`config.mk`:
```
export PLATFORM = asap7
export DESIGN_NAME = alu_issue_ctrl
export DESIGN_NICKNAME = d
export VERILOG_FILES = /design/src/rtl/alu_issue_ctrl_pkg.sv /design/src/rtl/alu_issue_ctrl_regfile.sv /design/src/rtl/alu_issue_ctrl.sv
export SDC_FILE = /design/constraint.sdc
export NUM_CORES = 1
export LEC_CHECK = 0
export BUFFER_PORTS_ARGS = -buffer_cell BUFx2_ASAP7_75t_R
export CAP_MARGIN = 15
export CORE_ASPECT_RATIO = 0.8
export CORE_MARGIN = 0.75
export CORE_UTILIZATION = 45
export CORNER = BC
export DETAILED_ROUTE_END_ITERATION = 16
export GPL_TIMING_DRIVEN = 0
export PLACE_DENSITY = 0.63
export SYNTH_ARGS = -nofsm -noshare
export SYNTH_HDL_FRONTEND = slang
export SYNTH_SLANG_ARGS = --single-unit
```
`constraint.sdc`:
```
# times in ps, capacitances in fF
create_clock -name clk -period 790 [get_ports clk]
set_clock_uncertainty 15 [all_clocks]
set_input_delay 79 -clock clk [delete_from_list [all_inputs] [get_ports clk]]
set_output_delay 79 -clock clk [all_outputs]
set_load 5 [all_outputs]
```
`src/rtl/alu_issue_ctrl_pkg.sv`:
```
`default_nettype none
// ============================================================================
//  Module      : alu_issue_ctrl_pkg
//  Description : Shared opcodes, instruction field positions and FSM states
//                for the ALU issue sequencer.
//  Revision    : 1.0  initial release
// ============================================================================
package alu_issue_ctrl_pkg;

    // ALU opcodes: register forms
    localparam logic [7:0] ALU_NOP    = 8'h00;
    localparam logic [7:0] ALU_ADD    = 8'h01;
    localparam logic [7:0] ALU_SUB    = 8'h02;
    localparam logic [7:0] ALU_IADD   = 8'h03;  // saturating signed add
    localparam logic [7:0] ALU_AND    = 8'h04;
    localparam logic [7:0] ALU_OR     = 8'h05;
    localparam logic [7:0] ALU_XOR    = 8'h06;
    localparam logic [7:0] ALU_SHL    = 8'h07;
    localparam logic [7:0] ALU_SHR    = 8'h08;
    localparam logic [7:0] ALU_MAC    = 8'h09;
    // ALU opcodes: immediate forms (A = imm16, B = reg[ra], C = 0)
    localparam logic [7:0] ALU_ADD_I  = 8'h11;
    localparam logic [7:0] ALU_SUB_I  = 8'h12;
    localparam logic [7:0] ALU_IADD_I = 8'h13;
    localparam logic [7:0] ALU_AND_I  = 8'h14;
    localparam logic [7:0] ALU_OR_I   = 8'h15;
    localparam logic [7:0] ALU_XOR_I  = 8'h16;
    // Sequencer-local opcodes
    localparam logic [7:0] OP_BEZ     = 8'h20;
    localparam logic [7:0] OP_BNEZ    = 8'h21;
    localparam logic [7:0] OP_HALT    = 8'hFF;

    // Instruction field positions
    localparam int OPC_HI = 31;
    localparam int OPC_LO = 24;
    localparam int RD_HI  = 23;
    localparam int RD_LO  = 20;
    localparam int RA_HI  = 19;
    localparam int RA_LO  = 16;
    localparam int RB_HI  = 15;
    localparam int RB_LO  = 12;
    localparam int RC_HI  = 11;
    localparam int RC_LO  = 8;
    localparam int SH_HI  = 4;
    localparam int SH_LO  = 0;
    localparam int IMM_HI = 15;
    localparam int IMM_LO = 0;

    typedef enum logic [2:0] {
        ST_IDLE   = 3'd0,
        ST_FETCH  = 3'd1,
        ST_DECODE = 3'd2,
        ST_EXEC   = 3'd3,
        ST_WB     = 3'd4,
        ST_HALTED = 3'd5
    } state_t;

    function automatic logic is_imm_op(input logic [7:0] op);
        return (op == ALU_ADD_I) || (op == ALU_SUB_I) || (op == ALU_IADD_I) ||
               (op == ALU_AND_I) || (op == ALU_OR_I)  || (op == ALU_XOR_I);
    endfunction

    function automatic logic is_branch_op(input logic [7:0] op);
        return (op == OP_BEZ) || (op == OP_BNEZ);
    endfunction

endpackage
`default_nettype wire

```
`src/rtl/alu_issue_ctrl_regfile.sv`:
```
`default_nettype none
// ============================================================================
//  Module      : issue_regfile
//  Description : 16xN register file, three read ports (A/B/C), one write
//                port, debug read port, r0 hardwired to zero.
//  Revision    : 1.0  initial release
// ============================================================================
module issue_regfile #(
    parameter int N = 16
) (
    input  logic         clk,
    input  logic         rst,
    input  logic [3:0]   raddr_a,
    input  logic [3:0]   raddr_b,
    input  logic [3:0]   raddr_c,
    output logic [N-1:0] rdata_a,
    output logic [N-1:0] rdata_b,
    output logic [N-1:0] rdata_c,
    input  logic         we,
    input  logic [3:0]   waddr,
    input  logic [N-1:0] wdata,
    input  logic [3:0]   dbg_raddr,
    output logic [N-1:0] dbg_rdata
);

    logic [N-1:0] r_mem [16];

    // Storage: cleared on reset, writes to r0 dropped
    always_ff @(posedge clk or posedge rst) begin
        if (rst) begin
            for (int i = 0; i < 16; i++) begin
                r_mem[i] <= '0;
            end
        end else if (we && (waddr != 4'd0)) begin
            r_mem[waddr] <= wdata;
        end
    end

    assign rdata_a   = (raddr_a   == 4'd0) ? '0 : r_mem[raddr_a];
    assign rdata_b   = (raddr_b   == 4'd0) ? '0 : r_mem[raddr_b];
    assign rdata_c   = (raddr_c   == 4'd0) ? '0 : r_mem[raddr_c];
    assign dbg_rdata = (dbg_raddr == 4'd0) ? '0 : r_mem[dbg_raddr];

endmodule
`default_nettype wire

```
`src/rtl/alu_issue_ctrl.sv`:
```
`default_nettype none
// ============================================================================
//  Module      : alu_issue_ctrl
//  Description : Fetch/decode/execute/write-back sequencer driving a
//                combinational ALU, with BEZ/BNEZ branches and HALT.
//  Revision    : 1.0  initial release
// ============================================================================
module alu_issue_ctrl
    import alu_issue_ctrl_pkg::*;
#(
    parameter int              N        = 16,
    parameter int              O        = 8,
    parameter int              S        = 5,
    parameter int              PC_W     = 10,
    parameter logic [PC_W-1:0] RESET_PC = '0
) (
    input  logic            clk,
    input  logic            rst,
    input  logic            start,
    output logic            imem_req,
    output logic [PC_W-1:0] imem_addr,
    input  logic            imem_ack,
    input  logic [31:0]     imem_data,
    output logic [O-1:0]    alu_opcode,
    output logic [N-1:0]    alu_a,
    output logic [N-1:0]    alu_b,
    output logic [N-1:0]    alu_c,
    output logic [S-1:0]    alu_shift,
    input  logic [N-1:0]    alu_out,
    output logic            busy,
    output logic            done,
    input  logic [3:0]      dbg_raddr,
    output logic [N-1:0]    dbg_rdata
);

    state_t          r_state;
    state_t          w_next;
    logic [PC_W-1:0] r_pc;
    logic [31:0]     r_instr;
    logic [N-1:0]    r_result;

    logic [7:0]      w_op;
    logic [3:0]      w_rd;
    logic [3:0]      w_ra;
    logic [3:0]      w_rb;
    logic [3:0]      w_rc;
    logic [15:0]     w_imm;
    logic [N-1:0]    w_rdata_a;
    logic [N-1:0]    w_rdata_b;
    logic [N-1:0]    w_rdata_c;
    logic            w_taken;

    assign w_op  = r_instr[OPC_HI:OPC_LO];
    assign w_rd  = r_instr[RD_HI:RD_LO];
    assign w_ra  = r_instr[RA_HI:RA_LO];
    assign w_rb  = r_instr[RB_HI:RB_LO];
    assign w_rc  = r_instr[RC_HI:RC_LO];
    assign w_imm = r_instr[IMM_HI:IMM_LO];

    issue_regfile #(.N(N)) u_regfile (
        .clk       (clk),
        .rst       (rst),
        .raddr_a   (w_ra),
        .raddr_b   (w_rb),
        .raddr_c   (w_rc),
        .rdata_a   (w_rdata_a),
        .rdata_b   (w_rdata_b),
        .rdata_c   (w_rdata_c),
        .we        (r_state == ST_WB),
        .waddr     (w_rd),
        .wdata     (r_result),
        .dbg_raddr (dbg_raddr),
        .dbg_rdata (dbg_rdata)
    );

    assign w_taken = ((w_op == OP_BEZ)  && (w_rdata_a == '0)) ||
                     ((w_op == OP_BNEZ) && (w_rdata_a != '0));

    // State register
    always_ff @(posedge clk or posedge rst) begin
        if (rst) r_state <= ST_IDLE;
        else     r_state <= w_next;
    end

    // Next-state logic
    always_comb begin
        w_next = r_state;
        case (r_state)
            ST_IDLE:   if (start) w_next = ST_FETCH;
            ST_FETCH:  if (imem_ack) w_next = ST_DECODE;
            ST_DECODE: begin
                if (w_op == OP_HALT)         w_next = ST_HALTED;
                else if (is_branch_op(w_op)) w_next = ST_FETCH;
                else                         w_next = ST_EXEC;
            end
            ST_EXEC:   w_next = ST_WB;
            ST_WB:     w_next = ST_FETCH;
            ST_HALTED: if (start) w_next = ST_FETCH;
            default:   w_next = ST_IDLE;
        endcase
    end

    // Datapath: PC, instruction latch, ALU operand registers, result capture
    always_ff @(posedge clk or posedge rst) begin
        if (rst) begin
            r_pc       <= RESET_PC;
            r_instr    <= '0;
            r_result   <= '0;
            alu_opcode <= '0;
            alu_a      <= '0;
            alu_b      <= '0;
            alu_c      <= '0;
            alu_shift  <= '0;
        end else begin
            case (r_state)
                ST_IDLE, ST_HALTED: begin
                    if (start) r_pc <= RESET_PC;
                end
                ST_FETCH: begin
                    if (imem_ack) r_instr <= imem_data;
                end
                ST_DECODE: begin
                    if (is_branch_op(w_op)) begin
                        r_pc <= w_taken ? w_imm[PC_W-1:0] : r_pc + PC_W'(1);
                    end else if (w_op != OP_HALT) begin
                        alu_opcode <= O'(w_op);
                        if (is_imm_op(w_op)) begin
                            alu_a     <= N'(w_imm);
                            alu_b     <= w_rdata_a;
                            alu_c     <= '0;
                            alu_shift <= '0;
                        end else begin
                            alu_a     <= w_rdata_a;
                            alu_b     <= w_rdata_b;
                            alu_c     <= w_rdata_c;
                            alu_shift <= S'(r_instr[SH_HI:SH_LO]);
                        end
                    end
                end
                ST_EXEC: r_result <= alu_out;
                ST_WB:   r_pc     <= r_pc + PC_W'(1);
                default: ;
            endcase
        end
    end

    assign imem_req  = (r_state == ST_FETCH);
    assign imem_addr = r_pc;
    assign busy      = (r_state == ST_FETCH) || (r_state == ST_DECODE) ||
                       (r_state == ST_EXEC)  || (r_state == ST_WB);
    assign done      = (r_state == ST_HALTED);

endmodule
`default_nettype wire

```
## Yosys cells after proc, flatten, opt, wreduce, memory -nomap -nowiden

Cells that the tools add are included.

| word-level totals | value |
|---|---|
| bits in registers | 378 |
| output and inout bits | 90 |
| input port bits | 56 |

| operators by class | value |
|---|---|
| add/subtract/negate cells | 1 |
| bitwise logic cells | 6 |
| magnitude comparators | 6 |
| reduce and logical (&&, ||, !) cells | 28 |
| multiplexer cells | 32 |
| eq/ne operators | 18 |

Operators by type and width:

| kind | count |
|---|---|
| binary-select mux 16 bit (select 4 bit) | 4 |
| bitwise mux 256 bit | 1 |
| 2-to-1 mux 16 bit | 16 |
| demux 16 bit (select 4 bit) | 1 |
| equality test 8 x 5 -> 1 bit, second input constant | 6 |
| 2-to-1 mux 10 bit | 3 |
| case mux 10 bit (3 select lines) | 1 |
| greater-or-equal comparator 5 bit, second input constant | 5 |
| NOT 4 -> 5 bit | 5 |
| equality test 8 x 6 -> 1 bit, second input constant | 2 |
| zero test 16 bit | 1 |
| zero test 4 bit | 4 |
| nonzero test 16 bit | 1 |
| case mux 3 bit (5 select lines) | 1 |
| adder 10 x 1 -> 10 bit, second input constant | 1 |
| logical OR 1 bit | 10 |
| 2-to-1 mux 3 bit | 3 |
| equality test 8 bit, second input constant | 1 |
| inequality test 8 bit, second input constant | 1 |
| equality test 3 x 2 -> 1 bit, second input constant | 2 |
| equality test 3 bit, second input constant | 2 |
| AND reduction 3 bit | 2 |
| less-than comparator 5 x 1 -> 1 bit, second input constant | 1 |
| 2-to-1 mux 5 bit | 1 |
| 11 further kinds | 16 |

## Depth between registers and ports, before layout

Gate-level depths: netlist (run 1).

| depth | value |
|---|---|
| depth after elaboration | 11 |
| mapped depth | 13 |
| mapped depth without buffers | 9 |

## Hierarchy

Synthesis (run 1) repeated with hierarchy kept, for this count alone.

| unflattened totals | value |
|---|---|
| cell total of the unflattened synthesis | 3149 |
| area total of the unflattened synthesis | 391.356 um^2 |

Modules (own cells, without submodules):

| module | area an instance (um^2) | seq. area each (um^2) | times used | cells an instance |
|---|---|---|---|---|
| issue_regfile | 300.333 | 90.979 | 1 | 2506 |
| alu_issue_ctrl | 91.023 | 46.248 | 1 | 643 |

## Worst setup path after synthesis (run 1)

No wires, ideal clock.

| timing | value |
|---|---|
| path type | input-to-output |
| start | in dbg_raddr[0] |
| end | out dbg_rdata[10] |
| setup slack | 453.0 ps |
| path buffers | 3 |
| data arrival time | 243.0 ps |
| required time | 696.0 ps |
| stages | 8 |
| path through | BUFx2 -> BUFx2 -> BUFx2 -> NAND2x1 -> OA211x2 -> OA21x2 -> AO21x1 -> AO21x1 |

| on the way | value |
|---|---|
| longest elaborated chain between the ends | 5 |
| elaborated cells between the ends (all ways) | 6 |

RTL lines:

| item | RTL line | source |
|---|---|---|
| from (decl) | alu_issue_ctrl.sv:32 | `input logic [3:0] dbg_raddr,` |
| NOT 4 -> 5 bit (not written as such) | alu_issue_ctrl_regfile.sv:42 | `assign dbg_rdata = (dbg_raddr == 4'd0) ? '0 : r_mem[dbg_raddr];` |
| binary-select mux 16 bit (select 4 bit) | alu_issue_ctrl_regfile.sv:42 |  |
| 2-to-1 mux 16 bit (not written as such) (2 in a row) | alu_issue_ctrl_regfile.sv:42 |  |
| 2-to-1 mux 16 bit * | alu_issue_ctrl_regfile.sv:42 |  |
| to (decl) | alu_issue_ctrl.sv:33 | `output logic [N-1:0] dbg_rdata` |

Every way passes the cells marked *; elsewhere a longest branch is shown, timed or not. The select of a mux whose other input is x is not followed.

## Worst setup path after layout (run 1)

| timing | value |
|---|---|
| start | in dbg_raddr[0] |
| end | out dbg_rdata[2] |

Same word-level chain as after synthesis.

==> flow_metrics.py, run 1 <==
metrics = {
    "run_status": {
        "status": "finished clean",
    },
    "route": {
        "drcViolationCount": 0,
        "avgRoutedWirePerCell_um": 4.401,
        "highest_layer": "M7",
        "drt_total_wl_um": 17500,
        "firstDrtPassIters": 5,
        "detail_route.wirelength.m2_um": 5298,
        "via_count": 37330,
        "avg_vias_per_cell": 9.387,
        "wl_m3_um": 7101,
        "detailroute.wirelength.m4_um": 4040,
        "route.antenna.remaining_nets": 0,
        "initialDrtViolationCount": 1291,
    },
    "worst_setup_path": {
        "worstReg2RegStart": "r_instr[18]",
        "r2r_setup_slack_ps": 400,
        "reg2reg_to": "imem_addr[7]",
        "path_class": "input pin to output pin",
        "cp.buffers_inverters": 4,
        "endpoint_kind": "output pin",
        "critical_path.top_delay_family": "buffers and inverters",
        "required_ps": 696,
        "critical_path.max_stage_delay_ps": 37,
        "timing.critical_path.cells": "BUFx2, BUFx2, BUFx2, NAND2x1, OA211x2, OR3x1, AO33x2, BUFx2",
        "worst_ep_arrival_time_ps": 318,
        "path_max_fanout": 10,
        "path_common_cell": "BUFx2_ASAP7_75t_R",
        "worst_path_max_delay_cell": "BUFx2_ASAP7_75t_R",
        "worstSetupStartpointType": "input pin",
        "rr_worst_depth": 12,
    },
    "placement": {
        "place.port_buffers": 142,
        "hpwl_um": 13570,
        "placedInstanceArea_um2": 428.1,
        "globalplace.congestion": 0.7859,
    },
    "clock_network": {
        "clk_pin_slew_ps": 14,
        "cts.sinks": 362,
        "clock-root-buffer": "BUFx8_ASAP7_75t_R",
        "clkLatencyLatePin_ps": 78,
        "cts_tree": "done",
        "numCtsBuffers": 21,
        "cts.htree.levels": 1,
        "post-cts-setup-buffers": 0,
        "max-clock-path-buffers": 3,
    },
    "synth": {
        "syn_area_um2": 392.6,
        "synthArstFlopShare_pct": 100.0,
        "postSynthAreaPerCell_um2": 0.1242,
        "synth.top_cells.by_area": "DFFASRHQNx1_ASAP7_75t_R (35%), NAND2x1_ASAP7_75t_R (13%), OA211x2_ASAP7_75t_R (11%), OA21x2_ASAP7_75t_R (7.5%), BUFx2_ASAP7_75t_R (5.3%)",
        "yosys_warnings": 1,
        "library_cells_used_by_synthesis": 44,
        "seq_area_frac_synth_pct": 34.95,
        "largest_area_contributor_in_the_synthesized_netlist": "DFFASRHQNx1_ASAP7_75t_R",
        "area_fraction_of_the_dominant_cell_type_after_synthesis_pct": 34.95,
        "dominantRegCellSynth": "DFFASRHQNx1_ASAP7_75t_R",
        "synth.ff_latch_count": 362,
        "gate_count_of_the_mapped_netlist": 3161,
    },
    "final_layout": {
        "layout_cell_share_with_drive_strength_beyond_1_pct": 37.84,
        "nNetsFinal": 3778,
        "syn_to_final_growth_pct": 11.82,
        "antenna_cells_inserted": 0,
        "final_area_um2": 439.0,
        "register_area_um2": 137.2,
        "layout.core_utilization_pct": 50.81,
        "multi_input_comb_area_um2": 218.1,
        "fillCellCount": 5054,
    },
    "sta": {
        "fin_worst_hold_slack_ps": 3.905,
        "unrepaired_setup_endpoints_after_global_routing": "no",
        "post-route-min-period_ps": 411.8,
        "worst_slew_pin_slew_ps": 132.3,
        "timing.final.crit_share_pct": 52.13,
        "slew-limit-headroom_pct": 58.67,
        "hold_violations": 0,
        "report.final.slew_viol_count": 0,
        "timing.final.setup_violations": 0,
        "timing.fmax_mhz": 2428,
    },
    "global_routing": {
        "grt_max_degree": 56,
        "global_route_wire_length_before_repair_um": 22670,
        "grt-ovfl-total": 0,
        "track_usage_pct": 21.07,
        "first_global_vias": 28900,
    },
    "power": {
        "static-leakage-power_nw": 246.0,
        "cellPowerDensity_nw_per_um2": 12980,
        "max-vdd-ir-drop_mv": 3.601,
    },
    "die": {
        "initial_utilization_pct": 45.44,
        "core_area_um2": 864.1,
        "io_pins": 146,
        "placementRows": 97,
        "die_w_um": 34.52,
        "floorplan.die_area_um2": 963.8,
        "chipHeight_um": 27.92,
    },
    "hold_path": {
        "hold_path.startpoint": "imem_data[7]",
        "hold-path-endpoint": "r_instr[7]",
        "hold_path_depth": 2,
        "min_path_type": "input pin to flip-flop",
    },
    "flow_run": {
        "maxCapViolCount": 0,
    },
}
==> cell usage in the layout, fill, tap and decap left out, drive strengths merged, types with 7 or more instances in the layout <==
cell,n
AO33,18
BUF,510
AO221,32
OAI21,10
AO21,202
DFFASRHQN,362
OR2,23
NOR2,65
OA21,287
AND2,158
AND3,55
INV,313
OAI22,48
OR3,168
AND4,9
AND5,8
AOI22,20
AO32,10
AOI21,59
AOI221,7
NAND2,598
TIEHI,362
OA211,385
==> sequential cells by signal, summed over array words and instances (netlist names) <==
signal and count:
alu_a 16, alu_b 16, alu_c 16, alu_opcode 8, alu_shift 5, imem_addr 10, r_instr 32, r_result 16
r_state 3, u_regfile.r_mem 240
==> layer usage <==
| layer | global-route usage, % | up-vias |
|---|---|---|
| M1 | - | 11620 |
| M4 | 16.77 | 724 |
| M6 | 1.356 | 9 |
| M3 | 36.35 | 4696 |
| M5 | 5.619 | 95 |
| M7 | 0.1465 | - |
| M2 | 45.40 | 20190 |
==> cells in the mapped netlist, types with 10 or more instances <==
cell and n:
AND2x2_ASAP7_75t_R 158, AND3x1_ASAP7_75t_R 55, AO21x1_ASAP7_75t_R 201, AO221x1_ASAP7_75t_R 31
AO32x1_ASAP7_75t_R 10, AO33x2_ASAP7_75t_R 18, AOI21x1_ASAP7_75t_R 59, AOI22x1_ASAP7_75t_R 20
BUFx2_ASAP7_75t_R 286, DFFASRHQNx1_ASAP7_75t_R 362, INVx1_ASAP7_75t_R 302, NAND2x1_ASAP7_75t_R 597
NOR2x1_ASAP7_75t_R 63, OA211x2_ASAP7_75t_R 385, OA21x2_ASAP7_75t_R 287, OAI21x1_ASAP7_75t_R 10
OAI22x1_ASAP7_75t_R 48, OR2x2_ASAP7_75t_R 23, OR3x1_ASAP7_75t_R 168
==> worst reg2reg max path, stage by stage, from the launching register on <==
cell	delay [ps]
DFFASRHQNx1_ASAP7_75t_R	39
BUFx3_ASAP7_75t_R	21
INVx3_ASAP7_75t_R	32
AND2x2_ASAP7_75t_R	26
BUFx3_ASAP7_75t_R	27
AOI22x1_ASAP7_75t_R	33
AO32x1_ASAP7_75t_R	41
NOR2x1_ASAP7_75t_R	11
AND5x1_ASAP7_75t_R	41
NAND3x1_ASAP7_75t_R	14
BUFx3_ASAP7_75t_R	23
NAND2x2_ASAP7_75t_R	21
AO221x1_ASAP7_75t_R	28
==> cells by family (layout without fill, tap and decap cells) <==
logic type / count (synthesis) / after routing / synth area share [%]
and+or+nand+nor: 1093 / 1093 / 24.57
adders and majority gates: 1 / 1 / 0.03342
buffers and inverters: 615 / 827 / 9.496
xor gates and xnor gates: 4 / 4 / 0.1634
other: 1 / 362 / 0.01114
AOI/OAI and AO/OA: 1085 / 1085 / 30.77
DFF: 362 / 362 / 34.95
==> per-stage QoR <==
step	total power, W	setup TNS, ps	worst slack (ps)	std cells
4_1_cts	0.005536	0	388.0	3973
3_3_place_gp	0.005021	-78178	-258.9	3907
5_1_grt	0.005727	0	379.5	3977
6_report	0.005697	0	378.2	3977
3_5_place_dp	0.005010	0	388.4	3914
2_1_floorplan	0.004110	0	2.321	3522
==> where the power goes <==
part	total (W)	internal, W	switching (W)
Sequential	0.00134	0.00101	0.000323
Combinational	0.00383	0.00159	0.00223
Clock	0.000534	0.000256	0.000278
==> layout make-up <==
type,instances,share of cell area (%)
clock buffer,23,1.541
sequential,362,31.26
tap,243,1.614
timing repair buffer,177,3.334
multi-input combinational,2183,49.67
clock inverter,12,0.4815
inverter,305,3.065
buffer,310,5.433
tie,362,3.607
==> worst max-delay path by stage <==
stage                 startpoint                   to  slack [ps]  depth (start not counted)
floorplan                    rst             alu_a[0]           2                          1
global placement             rst  u_regfile.r_mem[68]        -259                          2
detailed placement  dbg_raddr[0]         dbg_rdata[4]         388                          8
CTS                 dbg_raddr[0]         dbg_rdata[5]         388                          8
global route        dbg_raddr[0]         dbg_rdata[5]         379                          8
finish              dbg_raddr[0]         dbg_rdata[2]         378                          8
==> repair_timing <==
item | CTS | global route
gates resized for setup | 0 | 0
endpoints found under the hold margin | 24 | 4
hold buffers | 24 | 4
(Power assumes the default switching activity.)
==> run 2: changes to the inputs <==
ABC_AREA = 1   (was default)
PLACE_DENSITY = 0.61   (was 0.63)
clock period = 424 ps   (was 790 ps; I/O delays follow)
==> flow_metrics.py, run 2 <==
metrics = {
    "die": {
        "placementRows": 98,
        "chipHeight_um": 28.11,
        "initial_utilization_pct": 45.33,
        "io_pins": 146,
        "core_area_um2": 878.7,
        "floorplan.die_area_um2": 977.3,
        "die_w_um": 34.76,
    },
    "route": {
        "drcViolationCount": 0,
        "initialDrtViolationCount": 1182,
        "route.antenna.remaining_nets": 0,
        "via_count": 37680,
        "firstDrtPassIters": 6,
        "drt_total_wl_um": 17690,
        "avg_vias_per_cell": 9.090,
        "avgRoutedWirePerCell_um": 4.267,
    },
    "sta": {
        "timing.final.crit_share_pct": 91.95,
        "final.setup.worst_slack_ps": 34.11,
        "slew-limit-headroom_pct": 20.10,
        "post-route-min-period_ps": 389.9,
        "unrepaired_setup_endpoints_after_global_routing": "no",
        "timing.final.setup_violations": 0,
        "report.final.slew_viol_count": 0,
        "worst_slew_pin_slew_ps": 255.7,
        "timing.setup.tns_ps": 0,
        "timing.fmax_mhz": 2565,
        "hold_violations": 0,
    },
    "synth": {
        "yosys_warnings": 1,
        "dominant_combinational_cell_family_by_area_after_synthesis": "compound AO/OA/AOI/OAI gates",
        "dominantRegCellSynth": "DFFASRHQNx1_ASAP7_75t_R",
        "adder_cell_share_of_the_synthesized_area_pct": 0,
        "post_synth_and_or_nand_nor_area_fraction_pct": 17.21,
        "post_synth_xor_area_fraction_pct": 0.3221,
        "synth-compound-area-share_pct": 38.72,
        "gate_count_of_the_mapped_netlist": 3202,
        "synthMostInstantiatedCell": "AO21x1_ASAP7_75t_R",
        "largest_area_contributor_in_the_synthesized_netlist": "DFFASRHQNx1_ASAP7_75t_R",
        "synth.ff_latch_count": 362,
        "seq_area_frac_synth_pct": 34.45,
        "postSynthAreaPerCell_um2": 0.1244,
        "library_cells_used_by_synthesis": 41,
        "ys_top_cells_by_count": "AO21x1_ASAP7_75t_R (596), DFFASRHQNx1_ASAP7_75t_R (362), INVx1_ASAP7_75t_R (348)",
        "synth.top_cells.by_area": "DFFASRHQNx1_ASAP7_75t_R (34%), AO21x1_ASAP7_75t_R (13%), NOR2x1_ASAP7_75t_R (7.0%), NAND2x1_ASAP7_75t_R (6.4%), OA21x2_ASAP7_75t_R (6.3%)",
        "area_fraction_of_the_dominant_cell_type_after_synthesis_pct": 34.45,
        "syn_area_um2": 398.3,
        "synthArstFlopShare_pct": 100.0,
    },
    "power": {
        "final_power_w": 0.009630,
        "netSwitchingFraction_pct": 53.33,
        "max-vdd-ir-drop_mv": 6.951,
        "power.share.clock_pct": 10.4,
        "cellPowerDensity_nw_per_um2": 21260,
        "internal-power_w": 0.004494,
        "power.net_switching_w": 0.005135,
        "static-leakage-power_nw": 224.8,
        "comb_power_share_pct": 66.0,
        "p_seq_share_pct": 23.7,
    },
    "clock_network": {
        "cts.htree.levels": 1,
        "numCtsBuffers": 21,
        "clock-root-buffer": "BUFx8_ASAP7_75t_R",
        "cts_tree": "done",
        "max-clock-path-buffers": 3,
        "clk_pin_slew_ps": 15,
        "cts.sinks": 362,
        "clkLatencyLatePin_ps": 77,
    },
    "global_routing": {
        "grt_max_degree": 98,
        "grt-ovfl-total": 0,
        "first_global_vias": 29600,
        "track_usage_pct": 21.04,
        "global_route_wire_length_before_repair_um": 23010,
    },
    "placement": {
        "globalplace.congestion": 0.7922,
        "dp.cells": 3955,
        "placedInstanceArea_um2": 433.0,
        "place.port_buffers": 142,
        "place_ws_ps": 60.90,
        "hpwl_um": 13990,
    },
    "final_layout": {
        "regMostFlops": "u_regfile.r_mem",
        "final_cell_mix": "AO21x1_ASAP7_75t_R (596), BUFx2_ASAP7_75t_R (535), DFFASRHQNx1_ASAP7_75t_R (362), TIEHIx1_ASAP7_75t_R (362), INVx1_ASAP7_75t_R (347)",
        "fillCellCount": 5092,
        "nNetsFinal": 3941,
        "instances_no_fill": 4145,
        "final_area_um2": 453.0,
        "antenna_cells_inserted": 0,
        "largest_reg_flops": 240,
        "layout_cell_share_with_drive_strength_beyond_1_pct": 24.96,
        "largestRegisters": "u_regfile.r_mem x240, r_instr x32",
        "syn_to_final_growth_pct": 13.73,
        "mostFrequentLayoutCell": "AO21x1_ASAP7_75t_R",
    },
    "worst_setup_path": {
        "worstSetupStartpointType": "flip-flop",
        "endpoint_kind": "flip-flop",
        "path_max_fanout": 10,
        "worst_ep_arrival_time_ps": 430,
        "worstReg2RegStart": "r_instr[17]",
        "path_class": "flip-flop to flip-flop",
        "required_ps": 465,
        "startpoint": "r_instr[17]",
    },
    "hold_path": {
        "min_path_type": "input pin to async pin",
    },
    "run_status": {
        "status": "finished clean",
    },
    "flow_run": {
        "maxCapViolCount": 0,
    },
}
## run 2: cell count changes after synthesis, moves of 32 or more
cell / delta
AND2x2_ASAP7_75t_R: -125
AND3x1_ASAP7_75t_R: +32
AO21x1_ASAP7_75t_R: +395
AO221x1_ASAP7_75t_R: +42
AOI21x1_ASAP7_75t_R: +108
BUFx2_ASAP7_75t_R: -48
INVx1_ASAP7_75t_R: +46
NAND2x1_ASAP7_75t_R: -306
NOR2x1_ASAP7_75t_R: +256
OA211x2_ASAP7_75t_R: -346
OA21x2_ASAP7_75t_R: -43
OAI21x1_ASAP7_75t_R: +155
OR3x1_ASAP7_75t_R: -160
## run 2: stage by stage
step	hold WS, ps	utilization (%)
after floorplan	21.87	-
after global placement	23.36	49.12
after detailed placement	23.64	49.28
after CTS	4.054	51.55
after global routing	5.069	51.55
final	7.432	51.55
## run 2: power by group through the flow
stage	Clock, W	Sequential [W]	Combinational [W]
6_report	0.000998	0.00228	0.00635
5_1_grt	0.00103	0.00228	0.00640
4_1_cts	0.000997	0.00224	0.00615
3_5_place_dp	0	0.00227	0.00608
3_3_place_gp	0	0.00228	0.00606
2_1_floorplan	0	0.00213	0.00475
## run 2: worst paths after layout
| path | to | slack (ps) | depth (start not counted) |
|---|---|---|---|
| setup / recovery | imem_addr[1] | 34 | 13 |
| hold / removal | r_result[14] | 7 | 6 |
| setup reg to reg | imem_addr[1] | 34 | 13 |
| hold reg to reg | alu_c[10] | 23 | 1 |
| max in group asynchronous | u_regfile.r_mem[102] | 177 | 8 |
| min in group clk | r_instr[23] | 8 | 5 |
## run 2: routing by layer
metal	GRT usage [%]	vias up	share of wire, %	wire (µm)
M3	34.43	4541	39	6955
M6	2.396	2	1.6	281
M7	0	-	0.017	3
M4	17.84	612	23	4045
M1	-	11940	-	-
M2	46.89	20480	32	5658
M5	4.965	107	4.2	743
## run 2: cells by family after synthesis
group | after synthesis
compound gates | 1435
buf+inv | 631
other cells | 1
flops | 362
xor+xnor | 8
simple gates | 765
## run 2: what timing repair did
action	4_1_cts	5_1_grt
setup buffers	0	0
hold buffers	153	0
resized for setup	0	0
endpoints found under the hold margin	138	0
## run 2: area by class of cell
cell class / count / area [µm²] / share of cell area [%]
multi-input cells: 2208 / 224.1 / 49.47
clock buffers: 26 / 7.086 / 1.564
plain buffers: 279 / 21.52 / 4.750
clock inverters: 11 / 1.764 / 0.3894
well taps: 246 / 7.173 / 1.583
flip-flops and latches: 362 / 137.2 / 30.29
inverters: 352 / 15.53 / 3.428
tie cells: 362 / 15.83 / 3.495
repair buffers: 299 / 22.79 / 5.030
## run 2: worst max-delay path, stage by stage (launching register included)
cell	delay (ps)
DFFASRHQNx1_ASAP7_75t_R	51
INVx2_ASAP7_75t_R	24
BUFx2_ASAP7_75t_R	44
OAI21x1_ASAP7_75t_R	18
NOR2x1_ASAP7_75t_R	25
NOR3x1_ASAP7_75t_R	19
OAI21x1_ASAP7_75t_R	24
NOR2x1_ASAP7_75t_R	16
NAND2x1_ASAP7_75t_R	16
NOR2x2_ASAP7_75t_R	17
NAND3x1_ASAP7_75t_R	33
AO21x1_ASAP7_75t_R	28
NAND2x1_ASAP7_75t_R	9
AOI21x1_ASAP7_75t_R	10
==> run 3: changes to the inputs <==
CAP_MARGIN = 40   (was 15)
CORE_UTILIZATION = 57   (was 45)
PLACE_DENSITY = 0.74   (was 0.61)
==> flow_metrics.py, run 3 (synthesis results as in run 2) <==
metrics = {
    "route": {
        "detailroute.wirelength.m4_um": 4310,
        "initialDrtViolationCount": 1575,
        "detail_route.wirelength.m2_um": 4372,
        "avg_vias_per_cell": 9.556,
        "route.antenna.remaining_nets": 0,
        "firstDrtPassIters": 7,
        "drcViolationCount": 0,
        "via_count": 39210,
        "wl_m3_um": 6588,
        "avgRoutedWirePerCell_um": 4.065,
        "drt_total_wl_um": 16680,
    },
    "die": {
        "floorplan.die_area_um2": 780.8,
        "placementRows": 87,
        "chipHeight_um": 25.14,
        "core_area_um2": 693.8,
        "die_w_um": 31.06,
        "initial_utilization_pct": 57.41,
        "io_pins": 146,
    },
    "sta": {
        "worst_slew_pin_slew_ps": 289.4,
        "fin_worst_hold_slack_ps": -1.691,
        "post-route-min-period_ps": 378.8,
        "timing.final.crit_share_pct": 89.35,
        "slew-limit-headroom_pct": 9.557,
        "report.final.slew_viol_count": 0,
        "unrepaired_setup_endpoints_after_global_routing": "no",
        "hold_violations": 1,
        "timing.fmax_mhz": 2640,
        "timing.final.setup_violations": 0,
    },
    "clock_network": {
        "clkLatencyLatePin_ps": 77,
        "max-clock-path-buffers": 3,
        "numCtsBuffers": 19,
        "cts.sinks": 362,
        "postCtsResizedCells": 0,
        "cts_tree": "done",
        "clk_pin_slew_ps": 16,
        "clock-root-buffer": "BUFx8_ASAP7_75t_R",
        "cts.htree.levels": 1,
    },
    "placement": {
        "dp.cells": 3926,
        "place.port_buffers": 142,
        "hpwl_um": 13060,
        "globalplace.congestion": 0.9172,
        "placedInstanceArea_um2": 431.9,
    },
    "global_routing": {
        "grt_max_degree": 97,
        "global_route_wire_length_before_repair_um": 22220,
        "track_usage_pct": 24.65,
        "grt-ovfl-total": 0,
        "first_global_vias": 31200,
    },
    "final_layout": {
        "final_area_um2": 450.3,
        "syn_to_final_growth_pct": 13.03,
        "largestRegisters": "u_regfile.r_mem x240, r_instr x32",
        "nNetsFinal": 3929,
        "mostFrequentLayoutCell": "AO21x1_ASAP7_75t_R",
        "antenna_cells_inserted": 0,
        "final_cell_mix": "AO21x1_ASAP7_75t_R (596), BUFx2_ASAP7_75t_R (525), DFFASRHQNx1_ASAP7_75t_R (362), TIEHIx1_ASAP7_75t_R (362), INVx1_ASAP7_75t_R (347)",
        "regMostFlops": "u_regfile.r_mem",
        "layout_cell_share_with_drive_strength_beyond_1_pct": 24.68,
        "instances_no_fill": 4103,
        "largest_reg_flops": 240,
        "fillCellCount": 3854,
    },
    "worst_setup_path": {
        "endpoint_kind": "flip-flop",
        "r2r_setup_slack_ps": 45,
        "capture_point_of_the_worst_path": "imem_addr[1]",
        "worstReg2RegStart": "r_instr[17]",
        "path_max_fanout": 10,
        "startpoint": "r_instr[17]",
        "required_ps": 463,
        "worstSetupStartpointType": "flip-flop",
        "path_class": "flip-flop to flip-flop",
        "worst_ep_arrival_time_ps": 418,
        "rr_worst_depth": 13,
        "reg2reg_to": "imem_addr[1]",
    },
    "run_status": {
        "status": "finished with violations",
        "failed_checks": "negative hold slack",
    },
    "power": {
        "cellPowerDensity_nw_per_um2": 21230,
        "static-leakage-power_nw": 223.6,
        "max-vdd-ir-drop_mv": 6.231,
        "final_power_w": 0.009560,
    },
    "hold_path": {
        "min_path_type": "input pin to async pin",
    },
    "flow_run": {
        "maxCapViolCount": 0,
    },
}
run 3: area by class of cell:
class | count | area, µm² | area share (%)
plain buffers | 279 | 21.52 | 4.779
clock buffers | 28 | 7.480 | 1.661
clock inverters | 5 | 0.4082 | 0.09067
inverters | 352 | 15.53 | 3.449
multi-input cells | 2208 | 224.1 | 49.77
flip-flops and latches | 362 | 137.2 | 30.48
well taps | 218 | 6.357 | 1.412
tie cells | 362 | 15.83 | 3.517
repair buffers | 289 | 21.81 | 4.844
run 3: worst min-delay path by stage:
stage,endpoint,slack [ps],cells after the start
6_report,r_result[10],-2,5
5_1_grt,r_instr[8],0.5,5
4_1_cts,r_instr[12],3,5
3_5_place_dp,alu_c[5],24,1
3_3_place_gp,alu_c[8],23,1
2_1_floorplan,alu_c[10],22,1
run 3: metal layers:
metal  track usage [%]  vias up  part of all wire (%)
M6               1.615       21                   2.2
M1                   -    11910                     -
M3               41.83     5736                    40
M4               21.36     1230                    26
M2               52.08    19990                    26
M5               6.767      320                   5.9
M7              0.5761        -                  0.34
run 3: power by group:
group	switching [W]	internal (W)	total, W
registers	0.000559	0.00171	0.00227
logic	0.00403	0.00228	0.00631
clock network	0.000471	0.000505	0.000976
total	0.00506	0.00450	0.00956
run 3: metrics by stage:
stage / TNS (ps) / utilization [%] / setup slack [ps] / hold slack, ps
finish: 0 / 64.89 / 45.15 / -1.691
global route: 0 / 64.89 / 46.40 / 0.4694
CTS: 0 / 64.89 / 60.68 / 2.509
detailed placement: 0 / 62.24 / 67.02 / 23.71
global placement: -30324 / 62.10 / -143.0 / 23.23
floorplan: 0 / - / 23.15 / 21.87
run 3: critical path, cell delays in order, from the launching register on:
cell                     delay (ps)
DFFASRHQNx1_ASAP7_75t_R          52
INVx2_ASAP7_75t_R                24
BUFx2_ASAP7_75t_R                43
OAI21x1_ASAP7_75t_R              17
NOR2x1_ASAP7_75t_R               25
NOR3x1_ASAP7_75t_R               19
OAI21x1_ASAP7_75t_R              24
NOR2x1_ASAP7_75t_R               13
NAND2x1_ASAP7_75t_R              16
NOR2x2_ASAP7_75t_R               16
NAND3x1_ASAP7_75t_R              34
AO21x1_ASAP7_75t_R               28
NAND2x1_ASAP7_75t_R               9
AOI21x1_ASAP7_75t_R               9
run 3: timing repair:
| action | CTS | global route |
|---|---|---|
| setup buffers | 0 | 0 |
| endpoints found under the hold margin | 151 | 0 |
| hold buffers | 144 | 0 |
